### config.mk
export PLATFORM = asap7
export DESIGN_NAME = mc_sequencer
export DESIGN_NICKNAME = d
export VERILOG_FILES = /design/src/rtl/mc_sequencer.sv
export SDC_FILE = /design/constraint.sdc
export NUM_CORES = 1
export LEC_CHECK = 0
export ABC_AREA = 1
export BUFFER_PORTS_ARGS = -buffer_cell BUFx4_ASAP7_75t_R
export CAP_MARGIN = 20
export CORE_ASPECT_RATIO = 1.2
export CORE_MARGIN = 1
export CORE_UTILIZATION = 44
export CORNER = TC
export CTS_CLUSTER_DIAMETER = 10
export DETAILED_ROUTE_END_ITERATION = 8
export PLACE_DENSITY = 0.68
export SLEW_MARGIN = 25
export SYNTH_ARGS = -nofsm -noshare
export SYNTH_HDL_FRONTEND = slang
export SYNTH_SLANG_ARGS = --single-unit
export TNS_END_PERCENT = 20
### constraint.sdc
# times in ps, capacitances in fF
create_clock -name clk -period 350 [get_ports clk]
set_input_delay 70 -clock clk [delete_from_list [all_inputs] [get_ports clk]]
set_output_delay 70 -clock clk [all_outputs]
set_load 5 [all_outputs]
### src/rtl/mc_sequencer.sv
// Multi-cycle phase controller for miniRV: FETCH/DECODE/EXEC/MEM/WB over a shared memory port.
// Optional handshake watchdog enabled by defining SEQ_TIMEOUT_EN.
module mc_sequencer #(
    parameter int CNT_W          = 32,
    parameter int TIMEOUT_CYCLES = 16
) (
    input  logic             clk,
    input  logic             rst_n,
    input  logic             run,
    output logic             imem_req,
    input  logic             imem_ack,
    output logic             ir_wen,
    input  logic             ins_illegal,
    input  logic             mem_rd,
    input  logic             mem_wr,
    input  logic             rf_wen_in,
    output logic             dram_req,
    output logic             dram_we,
    input  logic             dram_ack,
    output logic             rf_wen,
    output logic             pc_wen,
    output logic [2:0]       phase,
    output logic             halted,
    output logic             fault,
    output logic [CNT_W-1:0] retired
);

    typedef enum logic [2:0] {
        S_IDLE   = 3'd0,
        S_FETCH  = 3'd1,
        S_DECODE = 3'd2,
        S_EXEC   = 3'd3,
        S_MEM    = 3'd4,
        S_WB     = 3'd5,
        S_HALT   = 3'd6
    } state_e;

    if (TIMEOUT_CYCLES < 1) begin : g_bad_timeout
        $error("mc_sequencer: TIMEOUT_CYCLES must be at least 1");
    end

    state_e           state_q, state_d;
    logic [CNT_W-1:0] retired_q, retired_d;

`ifdef SEQ_TIMEOUT_EN
    localparam int WAIT_W = $clog2(TIMEOUT_CYCLES + 1);
    localparam logic [WAIT_W-1:0] WAIT_LAST = WAIT_W'(TIMEOUT_CYCLES - 1);

    logic [WAIT_W-1:0] wait_q, wait_d;
    logic              fault_q, fault_d;
    logic              waiting;

    // Counter is zero in every non-waiting state, so it is already clear on entry to FETCH/MEM.
    assign waiting = ((state_q == S_FETCH) && !imem_ack) || ((state_q == S_MEM) && !dram_ack);

    always_ff @(posedge clk or negedge rst_n) begin
        if (!rst_n) begin
            wait_q  <= '0;
            fault_q <= 1'b0;
        end else begin
            wait_q  <= wait_d;
            fault_q <= fault_d;
        end
    end

    assign fault = fault_q;
`else
    assign fault = 1'b0;
`endif

    always_ff @(posedge clk or negedge rst_n) begin
        if (!rst_n) begin
            state_q   <= S_IDLE;
            retired_q <= '0;
        end else begin
            state_q   <= state_d;
            retired_q <= retired_d;
        end
    end

    always_comb begin
        state_d   = state_q;
        retired_d = retired_q;
`ifdef SEQ_TIMEOUT_EN
        fault_d   = fault_q;
        wait_d    = waiting ? wait_q + 1'b1 : '0;
`endif
        case (state_q)
            S_IDLE:   if (run) state_d = S_FETCH;
            S_FETCH: begin
                if (imem_ack) begin
                    state_d = S_DECODE;
                end
`ifdef SEQ_TIMEOUT_EN
                else if (wait_q == WAIT_LAST) begin
                    state_d = S_HALT;
                    fault_d = 1'b1;
                end
`endif
            end
            S_DECODE: state_d = ins_illegal ? S_HALT : S_EXEC;
            S_EXEC:   state_d = (mem_rd || mem_wr) ? S_MEM : S_WB;
            S_MEM: begin
                if (dram_ack) begin
                    state_d = S_WB;
                end
`ifdef SEQ_TIMEOUT_EN
                else if (wait_q == WAIT_LAST) begin
                    state_d = S_HALT;
                    fault_d = 1'b1;
                end
`endif
            end
            S_WB: begin
                retired_d = retired_q + 1'b1;
                state_d   = run ? S_FETCH : S_IDLE;
            end
            S_HALT:   state_d = S_HALT;
            default:  state_d = S_IDLE;
        endcase
    end

    // Strobes decode only the registered state; ir_wen alone looks at the live ack.
    always_comb begin
        imem_req = 1'b0;
        ir_wen   = 1'b0;
        dram_req = 1'b0;
        dram_we  = 1'b0;
        rf_wen   = 1'b0;
        pc_wen   = 1'b0;
        halted   = 1'b0;
        case (state_q)
            S_FETCH: begin
                imem_req = 1'b1;
                ir_wen   = imem_ack;
            end
            S_MEM: begin
                dram_req = 1'b1;
                dram_we  = mem_wr;
            end
            S_WB: begin
                rf_wen = rf_wen_in;
                pc_wen = 1'b1;
            end
            S_HALT:  halted = 1'b1;
            default: ;
        endcase
    end

    assign phase   = state_q;
    assign retired = retired_q;

endmodule

Word-level counts from Yosys, hierarchy flattened
Cells that the tools add are included.
{"block": "classes", "eq_ne": 9, "n_mux": 14, "reduce_logical": 3, "add_sub_neg": 1}
{"cell": "32-bit by 1-bit adder with 32-bit output, second input constant", "count": 1}
{"cell": "3-bit one-hot mux with 7 select lines", "count": 1}
{"cell": "3-bit two-way mux", "count": 4}
{"cell": "3-bit == test, second input constant", "count": 3}
{"cell": "1-bit two-way mux", "count": 9}
{"cell": "3-bit by 2-bit == test with 1-bit output, second input constant", "count": 2}
{"cell": "2-bit != test, second input constant", "count": 3}
{"cell": "3-bit by 1-bit == test with 1-bit output, second input constant", "count": 1}
{"cell": "3-bit logical NOT", "count": 1}
{"cell": "3-bit AND reduction", "count": 1}
{"cell": "1-bit logical OR", "count": 1}
{"block": "totals", "input_bits": 9, "register_bits": 35, "output_inout_bits": 43}

Longest topological paths before layout
Gate-level depths: netlist of run 1.
{"block": "logic_depth", "depth_word": 3, "depth_mapped": 8}

Least setup slack after synthesis of run 1
OpenSTA, ideal clock, no wires.
{"block": "synth_timing", "kind": "flip-flop to output port", "startpoint": "register state_q[1] (netlist: phase[1])", "endpoint": "output ir_wen", "t_arrival_ps": 209.1, "slack_ps": 70.9, "n_path_buf": 0, "path_stages_with_launch": 5, "path_cell_list": "DFFASRHQNx1 > INVx2 > OR3x1 > INVx2 > AND2x2"}
{"block": "synth_between", "elab_chain_len": 2}
{"item": "start: declaration", "line": "42", "source": "state_e state_q, state_d;"}
{"item": "start signal: assignment", "line": "76", "source": "state_q <= state_d;"}
{"item": "3-bit by 1-bit == test with 1-bit output", "line": "132", "source": "case (state_q)"}
{"item": "1-bit two-way mux", "line": "132"}
{"item": "end: declaration", "line": "12", "source": "output logic ir_wen,"}
No other way between the ends.

Worst setup path after layout of run 1
{"block": "layout_timing", "startpoint": "register state_q[0] (netlist: phase[0])", "endpoint": "output ir_wen"}
Same word-level chain as after synthesis.

==> flow_results.org, run 1 <==
** Setup path
- On the critical path, the stage with the largest delay is an instance of DFFASRHQNx1_ASAP7_75t_R.
- STA puts the critical path data arrival time at 262 ps.
- Critical R2R Capture :: retired[25]
- Req. time, crit path :: 280 ps
- Critical path fanouts, max :: 4
- Critical Path Start Type :: register
- Cells on worst reg2reg path :: 6
- The worst setup path is captured at an output port.
- Largest stage delay on the critical path :: 80 ps
- Slack of the worst reg-to-reg path :: 70 ps
- The signal on the critical path passes through BUFx3 > OR3x1 > INVx2 > AND2x2 > BUFx4.
- Crit path kind :: reg2out
- In this run the critical register-to-register path is launched from retired[1].

** Layout
- 0 antenna diodes ended up in the layout.
- Area added between synthesis and finish :: 26.3%
- Of the cells placed in the final design, the portion with a size suffix greater than 1 is 29.9%.
- Summing all non-filler instances in the final layout gives an area of 45.4 µm².
- Layout Nets :: 372
- Cells fill 56.9% of the core in the end.
- Final Non-Filler Cells :: 436

** Yosys
- Counting flops with an async set or reset pin after synthesis yields a share of 100%.
- Largest cells by area after synthesis :: DFFASRHQNx1_ASAP7_75t_R (37%), NOR2x1_ASAP7_75t_R (15%), XOR2x2_ASAP7_75t_R (11%), NAND2x1_ASAP7_75t_R (9.0%), INVx1_ASAP7_75t_R (5.6%)
- Sequential cell area fraction in the yosys report :: 36.9%
- In this run the biggest area consumer among cell types represents 36.9% of the synthesized area.
- Total of flip-flops plus latches after synthesis :: 35
- Area of the mapped netlist :: 35.9 µm²
- Cell type with the largest total area after synthesis :: DFFASRHQNx1_ASAP7_75t_R
- For this run, the number of Yosys warnings is 1.
- Counting every instance in the synthesized netlist gives 271.
- Cell with the most instances after synthesis :: NOR2x1_ASAP7_75t_R
- Per-instance average area after synthesis :: 0.133 µm²
- Count of different cell masters after synthesis :: 31
- Main synth FF type :: DFFASRHQNx1_ASAP7_75t_R
- Most instantiated cells after synthesis :: NOR2x1_ASAP7_75t_R (63), INVx1_ASAP7_75t_R (46), NAND2x1_ASAP7_75t_R (37)

** Detailed routing
- The routed design has 684 µm of wire.
- DR pass1 iterations :: 2
- The routed design uses 50 µm of M4 wire.
- Routed wirelength normalized by instance count :: 1.57 µm
- Routed M2 length :: 261 µm
- Via total after detailed routing :: 2374
- The count of nets left with antenna violations once routing finished came out at 0.
- The detailed router finished its first iteration with 40 violations.
- Summed over all nets, wire length on M3 after detailed routing comes to 348 µm.
- Vias/cell :: 5.44
- DR DRC count :: 0

** Global routing
- The first global-routing pass estimated 1120 µm of wire.
- Largest net degree at the start of global routing :: 36
- Global Route Usage Sum :: 7.40%
- Via count of the first global-routing pass :: 2343
- Global routing finished with a remaining overflow of 0.

** Power and ir drop
- Static leakage :: 33.8 nW
- Power density cells :: 7580 nW/µm²
- The completed layout was analyzed and its total power is 344 µW.
- Max VDD drop :: 1.96 mV

** Clocking
- Clock-pin slew on the worst setup and hold paths :: 33 ps
- TritonCTS clock tree :: done
- Hold repair after CTS inserted 0 buffers.
- Root Driver :: BUFx2_ASAP7_75t_R
- The longest clock path from root to sink contains 2 buffers.
- Buffers inserted during clock tree synthesis total 5.
- The clock tree synthesis step divided the H-tree into 2 levels.
- The later pin in the worst-skew pair is clocked with a latency of 53 ps.
- CTS saw 35 sinks.

** Floorplan
- DIE AREA :: 122 µm²
- Horiz. Die Dim :: 10.2 µm
- Number of placed I/O pins :: 52
- For this configuration, the core starts out at a cell density of 45.0%.
- Placeable core region :: 79.8 µm²
- Row count :: 36
- Die boundary height :: 11.9 µm

** STA
- The worst pin sits at a relative slew slack of 72.2%.
- Maximum operating frequency :: 3010 MHz
- Final count of negative-setup-slack endpoints :: 0
- Setup slack on the critical path of the routed design comes to 17.5 ps.
- Final number of max-transition violations :: 0
- Setup repair after global routing left no endpoint under its margin.
- Clock Skews :: 5.52 ps
- After layout, the worst path uses 95.0% of the clock period.
- The worst path needs 332 ps of the cycle, external delays included.
- Slew at the pin closest to its max-slew limit :: 89.1 ps
- Worst hold slack :: 27.1 ps
- Setup TNS :: 0 ps
- The total count of hold-check failures in the final report is 0.

** Placed design
- Placed cell count :: 425
- At the end of routability-driven placement, the weighted congestion stood at 0.547.
- Final HPWL from detailed placement :: 559 µm
- Buffers on Ports :: 50
- Dpl ws :: 66.0 ps
- Placement-stage cell area :: 44.3 µm²

** Min path
- Hold Path Class :: in2async

** Run status
- Result of the run :: complete, no violations

** Flow run
- Maximum Capacitance Violations :: 0
flip-flops by register name (all words and copies together) (netlist names):
register  flops
phase         3
retired      32
placed cells by master (no fill, tap or decap), types with 3 or more instances in the layout:
master / instances
DFFASRHQNx1_ASAP7_75t_R: 35
NAND2x1_ASAP7_75t_R: 37
XOR2x2_ASAP7_75t_R: 24
AOI21x1_ASAP7_75t_R: 3
NAND3x1_ASAP7_75t_R: 12
NOR2x1_ASAP7_75t_R: 63
AND2x2_ASAP7_75t_R: 11
AO21x1_ASAP7_75t_R: 3
NOR3x1_ASAP7_75t_R: 3
AND3x1_ASAP7_75t_R: 6
BUFx2_ASAP7_75t_R: 6
INVx1_ASAP7_75t_R: 46
TIEHIx1_ASAP7_75t_R: 35
BUFx4_ASAP7_75t_R: 50
power breakdown:
part | internal (mW) | switching (mW)
sequential | 0.0900 | 0.0117
combinational | 0.0674 | 0.0991
clock | 0.0364 | 0.0393
total | 0.194 | 0.150
area by class of cell:
cell class,count,area (µm²)
well taps,72,2.10
inverters,51,2.36
fillers,465,34.4
clock buffers,8,0.787
tie cells,36,1.57
multi-input cells,180,19.7
flip-flops and latches,35,13.3
repair buffers,54,5.57
worst max-delay path by stage:
stage,start,end,slack [ps],depth (start not counted)
5_1_grt,phase[0],ir_wen,6,5
4_1_cts,phase[0],rf_wen,2,5
3_5_place_dp,phase[0],rf_wen,66,5
3_3_place_gp,phase[1],rf_wen,71,4
2_1_floorplan,phase[1],ir_wen,71,4
6_report,phase[0],ir_wen,18,5
worst max-delay path, delay by kind of cell (launching register included):
| family | cells | cell delay [ps] |
|---|---|---|
| simple gates | 2 | 58 |
| flops | 1 | 80 |
| buf+inv | 3 | 72 |
routing by layer:
metal  GRT usage, %  vias to the layer above  part of all wire, %
M1                -                      944                    -
M2             16.0                     1307                   38
M3             15.4                      100                   51
M4             2.58                       23                  7.3
M5             2.03                        0                  3.4
M6                0                        0                    0
M7                0                        -                    0
kinds of logic (layout without fill, tap and decap cells):
family | Yosys count | count (layout) | share of synthesized area, %
XOR/XNOR | 26 | 26 | 11.7
buffers and inverters | 54 | 113 | 7.91
other | 2 | 36 | 0.244
AND/OR/NAND/NOR | 142 | 142 | 39.3
AO/OA/AOI/OAI | 12 | 12 | 3.90
flip-flops | 35 | 35 | 36.9
timing repair:
item	CTS	global route
gates resized for setup	0	0
setup buffers	0	3
endpoints found under the setup margin	0	1
No activity file was read; power rests on OpenSTA's default activity.
==> inputs of run 2 (changes only) <==
- RECOVER_POWER: default -> 100
- clock period: 350 -> 340 ps (I/O delays scaled with it)
==> flow_results.org, run 2 (synthesis gave the netlist of run 1 again) <==
** Setup path
- The critical path is of the reg2out type.
- STA classifies the critical path startpoint as a register.
- Crit path capture type :: output port
- Worst Path Arrival :: 257 ps (-5 ps)
- Req. time, crit path :: 272 ps (-8 ps)
- Critical path fanouts, max :: 7 (+3)

** STA
- The total setup violations reported at the end of the flow was 0 (unchanged).
- The worst-case clock skew was 5.42 ps (-0.0949 ps).
- The number of max-slew violations in the final report was 0 (unchanged).
- The worst slew margin relative to its limit is 48.8% (-23 points).
- The final total negative setup slack came to 0 ps (unchanged).
- Maximum operating frequency :: 3070 MHz
- Period utilisation layout :: 95.7%
- Shortest clock period the worst path allows after layout :: 325 ps
- Setup repair after global routing left no endpoint under its margin.
- The total count of hold-check failures in the final report is 0 (unchanged).
- Slew at the pin closest to its max-slew limit :: 164 ps (+74.7 ps)

** Detailed routing
- DR pass1 iterations :: 2 (unchanged)
- The total wirelength of the detailed-routed design was 670 µm (-2.0%).
- The total number of vias is 2341 (-1.4%).
- The number of nets with antenna violations after routing came to 0 (unchanged).
- DR iter-0 viols :: 34 (-15%)
- The post-route DRC violation count was 0 (unchanged).
- Routed wirelength normalized by instance count :: 1.53 µm (-2.7%)
- Vias/cell :: 5.33 (-2.1%)

** Global routing
- M2 track demand over resource in global routing :: 15.0% (-1.0 points)
- M3 is the most crowded layer.
- The M4 capacity usage during global routing came to 2.69% (+0.10 points).
- GRT Residual Overflow :: 0 (unchanged)
- The first-pass GRT wire length was 1080 µm (-3.6%).
- The maximum number of pins on one net before global-route repair is 36 (unchanged).
- The total track usage came to 7.20% (-0.20 points).
- The via count of the first global-routing pass is 2285 (-2.5%).
- M3 GRT Util :: 15.2% (-0.18 points)

** Floorplan
- The area of the core is 79.8 µm² (unchanged).
- Horiz. Die Dim :: 10.2 µm (unchanged)
- The top-level port count came to 52 (unchanged).
- The count of standard-cell rows was 36 (unchanged).
- The area of the die is 122 µm² (unchanged).
- The die outline height came to 11.9 µm (unchanged).
- Starting density of the core :: 45.0% (unchanged)

** Power and ir drop
- The relative contribution of combinational cells to total power was 47.6% (-0.8 points).
- The internal power was 198 µW (+2.3%).
- Max VDD drop :: 1.99 mV (+1.9%)
- Power share of the clock group :: 22.3% (+0.3 points)
- The proportion of power drawn by flip-flops and latches was 30.0% (+0.4 points).
- The leakage power is 33.5 nW (-1.0%).
- The cell area power density is 7730 nW/µm² (+2.0%).
- Switching share of total power :: 43.0% (-0.60 points)
- The net switching component of the power is 150 µW (-0.14%).

** Layout
- Fraction of final layout cells with drive strength greater than 1 :: 29.4% (-0.52 points)
- Commonest cells after routing, fill and taps aside :: NOR2x1_ASAP7_75t_R (64), BUFx4_ASAP7_75t_R (48), INVx1_ASAP7_75t_R (46)
- Final Non-Filler Cells :: 439 (+0.69%)
- Layout Nets :: 375 (+0.81%)
- The post-route core utilization came to 56.5% (-0.40 points).
- Post-route design area :: 45.1 µm² (-0.71%)
- The flip-flop count of the largest register after layout was 32 (unchanged).
- Most common library cell in the layout ignoring fill and taps :: NOR2x1_ASAP7_75t_R
- Area added between synthesis and finish :: 25.4%
- Diodes inserted :: 0 (unchanged)
- The number of filler cells placed in the layout came to 500 (+7.5%).

** Flow run
- Maximum Capacitance Violations :: 0 (unchanged)

** Clocking
- Clock-pin slew on the worst setup and hold paths :: 34 ps (about the same)
- Root Driver :: BUFx2_ASAP7_75t_R
- The number of buffers created by CTS was 5 (unchanged).
- The worst-case clock buffer depth came to 2 (unchanged).
- Clock tree sinks :: 35 (unchanged)
- The clock latency reported for the late side of the worst-skew pair is 53 ps (about the same).
- The level count of the clock H-tree was 2 (unchanged).
- TritonCTS clock tree :: done
- Hold-fix buffer count after cts :: 0 (unchanged)

** Placed design
- Final HPWL from detailed placement :: 546 µm (-2.2%)
- The weighted congestion at the end of routability-driven global placement was 0.555 (+1.5%).
- The count of input and output buffers is 50 (unchanged).
- The cell count after placement came to 427 (+0.47%).
- Placement-stage cell area :: 44.4 µm² (+0.26%)

** Run status
- The run finished with clean final reports.

** Min path
- The min-delay analysis places its worst path in the category in2async.
[run 2: repair_timing]
item	CTS	global route
setup buffers	1	3
gates resized for setup	0	1
pin swaps	1	1
endpoints found under the setup margin	1	1
[run 2: worst paths after layout]
path | from | end | slack, ps | depth (start not counted)
max in group asynchronous | rst_n | retired[13] | 263 | 1
worst max-delay path | phase[0] | ir_wen | 15 | 5
worst min-delay path | rst_n | retired[31] | 40 | 1
worst min register to register | retired[1] | retired[1] | 62 | 1
worst max register to register | phase[2] | retired[24] | 25 | 7
min in group clk | imem_ack | phase[0] | 45 | 4
[run 2: critical path: stages, from the launching register on]
cell and delay, ps:
DFFASRHQNx1_ASAP7_75t_R 76, BUFx2_ASAP7_75t_R 36, OR3x1_ASAP7_75t_R 37, INVx2_ASAP7_75t_R 11, AND2x2_ASAP7_75t_R 22, BUFx4f_ASAP7_75t_R 22
[run 2: power by group through the flow]
stage	clock network [mW]	logic [mW]	registers, mW
after floorplan	0	0.124	0.108
after global placement	0	0.165	0.108
after CTS	0.0794	0.167	0.105
final	0.0778	0.166	0.105
after global routing	0.0830	0.173	0.106
after detailed placement	0	0.165	0.108
[run 2: area by class of cell]
type                    instances  area (µm²)  area share (%)
clock buffers                   8       0.787            1.75
inverters                      51        2.36            5.24
multi-input cells             180        19.3            42.9
flip-flops and latches         35        13.3            29.4
well taps                      72        2.10            4.66
tie cells                      36        1.57            3.49
repair buffers                 57        5.63            12.5
[run 2: routing by layer]
layer	up-vias	routed length, µm
M1	952	-
M2	1270	249
M3	96	344
M4	23	51
M5	0	24
M6	0	0
M7	-	0
[run 2: per-stage QoR]
step / hold slack, ps / total power [mW] / setup WS, ps
2_1_floorplan: 46.8 / 0.232 / 62.9
3_3_place_gp: 63.0 / 0.273 / 59.8
3_5_place_dp: 63.9 / 0.273 / 57.6
4_1_cts: 25.5 / 0.352 / 2.53
5_1_grt: 40.1 / 0.362 / 4.61
6_report: 39.7 / 0.348 / 14.7
==> inputs of run 3 (changes only) <==
- CORE_MARGIN: 1 -> 0.75
- PLACE_DENSITY: 0.68 -> 0.7
- clock period: 340 -> 271 ps (I/O delays scaled with it)
==> flow_results.org, run 3 (synthesis gave the netlist of run 1 again) <==
** STA
- Clock Skews :: 4.87 ps (-0.555 ps)
- Slew at the pin closest to its max-slew limit :: 153 ps (-10.5 ps)
- Maximum operating frequency :: 3420 MHz
- RSZ-0062 raised after global routing :: true
- The total setup violations reported at the end of the flow was 6 (+6).
- The final hold slack is 25.5 ps (-14.2 ps).
- The final critical path takes up 108% of the cycle.
- Final number of max-transition violations :: 0 (unchanged)
- The worst slew margin relative to its limit is 52.1% (+3.3 points).
- After layout, the minimum clock period comes to 292 ps.
- Final critical-path setup slack :: -21.3 ps (-36.0 ps)
- The total count of hold-check failures in the final report is 0 (unchanged).

** Clocking
- The number of buffers created by CTS is 5 (unchanged).
- Clock-pin slew on the worst setup and hold paths :: 33 ps (about the same)
- The clock sink count is 35 (unchanged).
- The clock latency reported for the late side of the worst-skew pair came to 52 ps (about the same).
- TritonCTS built the clock tree.
- CTS H-Tree Depth :: 2 (unchanged)
- Buffer levels on the longest clock path :: 2 (unchanged)
- The root buffer cell chosen for the clock tree is BUFx2_ASAP7_75t_R.

** Floorplan
- Die boundary height :: 11.4 µm (-4.2%)
- The die extent in x was 9.75 µm (-4.9%).
- DIE AREA :: 111 µm² (-8.9%)
- The initial cell density of the core was 45.0% (unchanged).
- The area of the core came to 79.8 µm² (unchanged).
- Row count :: 36 (unchanged)
- Number of placed I/O pins :: 52 (unchanged)

** Detailed routing
- The number of violations reported at the end of detailed-routing iteration 0 came to 34 (unchanged).
- The total wirelength of the detailed-routed design was 661 µm (-1.3%).
- DR pass1 iterations :: 2 (unchanged)
- Vias/cell :: 5.24 (-1.7%)
- The post-route DRC violation count came to 0 (unchanged).
- The total number of vias was 2364 (+0.98%).
- The number of nets with antenna violations after routing is 0 (unchanged).
- Routed wirelength normalized by instance count :: 1.47 µm (-4.0%)

** Min path
- Hold Path Class :: in2async

** Global routing
- The via count of the first global-routing pass was 2432 (+6.4%).
- First-pass GRT wire length :: 1110 µm (+3.1%)
- The global routing stage identified its most utilized layer as M3.
- M3 GRT Util :: 17.2% (+1.9 points)
- The M2 layer usage reported by global route was 16.8% (+1.8 points).
- Largest net degree at the start of global routing :: 36 (unchanged)
- GRT Residual Overflow :: 0 (unchanged)
- Global Route Usage Sum :: 7.88% (+0.68 points)
- The M4 capacity usage during global routing was 2.23% (-0.45 points).

** Placed design
- Final estimated routing congestion in global placement :: 0.572 (+3.1%)
- The count of input and output buffers came to 50 (unchanged).
- Final HPWL from detailed placement :: 544 µm (-0.44%)
- Placement-stage cell area :: 45.2 µm² (+1.7%)

** Setup path
- Crit path kind :: reg2out
- The number of cells on the worst reg-to-reg path came to 9 (+2).
- The worst path arrival time came to 238 ps (-19 ps).
- Critical R2R Capture :: retired[26]
- Critical Path Start Type :: register
- The required time at the endpoint of the critical path is 217 ps (-55 ps).
- Crit path capture type :: output port
- Critical path fanouts, max :: 4 (-3)
- The startpoint identified for the worst register-to-register timing path is phase[0].
- Slack of the worst reg-to-reg path :: -0.9 ps (-26 ps)

** Layout
- Most common library cell in the layout ignoring fill and taps :: NOR2x1_ASAP7_75t_R
- From synthesis to final layout, the design area changed by 32.2%.
- Leaving out fill and tap cells, the most frequent cells in the layout are NOR2x1_ASAP7_75t_R (62), INVx1_ASAP7_75t_R (46), BUFx4_ASAP7_75t_R (43).
- The flip-flop count of the largest register after layout was 32 (unchanged).
- Layout Nets :: 387 (+3.2%)
- Post-route design area :: 47.5 µm² (+5.4%)
- The share of cells above drive strength 1 came to 33.8% (+4.3 points).
- The antenna diode count is 0 (unchanged).
- Fin util :: 59.5% (+3.1 points)

** Power and ir drop
- The total power after layout came to 483 µW (+39%).
- The leakage power came to 38.0 nW (+14%).
- Max VDD drop :: 2.63 mV (+32%)
- Power density cells :: 10200 nW/µm² (+32%)

** Run status
- The final reports fail on setup timing.
- The run finished, with violations left.

** Flow run
- The number of maximum-capacitance constraint violations was 0 (unchanged).
run 3: cell types whose count changed in the layout (fill, tap and decap cells not counted), moves of 3 or more:
cell	change
BUFx4_ASAP7_75t_R	-5
BUFx3_ASAP7_75t_R	+13
NAND2x1_ASAP7_75t_R	-3
BUFx2_ASAP7_75t_R	-4
BUFx6f_ASAP7_75t_R	+7
NAND2x2_ASAP7_75t_R	+3
run 3: cell type report:
type | count | area [µm²]
timing repair buffer | 69 | 7.25
tie | 36 | 1.57
fill | 445 | 32.3
multi-input combinational | 180 | 20.1
sequential | 35 | 13.3
tap | 72 | 2.10
clock buffer | 8 | 0.787
inverter | 51 | 2.39
run 3: worst max path at each step:
stage,to,depth (start not counted),slack [ps],from
floorplan,ir_wen,4,8,phase[1]
global placement,ir_wen,6,13,phase[1]
CTS,ir_wen,6,-24,phase[1]
finish,ir_wen,6,-21,phase[1]
detailed placement,ir_wen,6,11,phase[1]
global route,ir_wen,6,-31,phase[1]
run 3: power breakdown:
group	switching [mW]	total [mW]	internal, mW
combinational	0.142	0.260	0.118
clock	0.0504	0.0974	0.0470
sequential	0.0102	0.126	0.116
run 3: critical path: stages (launching register included):
cell                     delay [ps]
DFFASRHQNx1_ASAP7_75t_R          66
BUFx3_ASAP7_75t_R                24
INVx3_ASAP7_75t_R                 9
OR3x1_ASAP7_75t_R                36
INVx2_ASAP7_75t_R                13
AND2x4_ASAP7_75t_R               20
BUFx6f_ASAP7_75t_R               18
run 3: stage by stage:
stage	setup TNS [ps]	setup slack, ps	std cells
2_1_floorplan	0	7.73	305
3_3_place_gp	0	13.3	435
3_5_place_dp	0	11.0	435
4_1_cts	-88.1	-23.8	449
5_1_grt	-145	-31.4	451
6_report	-69.4	-21.3	451
run 3: per-layer routing:
layer / up-vias / routed length (µm)
M1: 974 / -
M2: 1275 / 257
M3: 93 / 342
M4: 22 / 42
M5: 0 / 19
M6: 0 / 0
M7: - / 0
run 3: repair_timing:
action	4_1_cts	5_1_grt
hold endpoints to repair	0	0
endpoints found under the setup margin	7	13
hold buffers	0	0
gates cloned	0	0
setup buffers	6	2
resized for setup	18	6
pin swaps	3	2
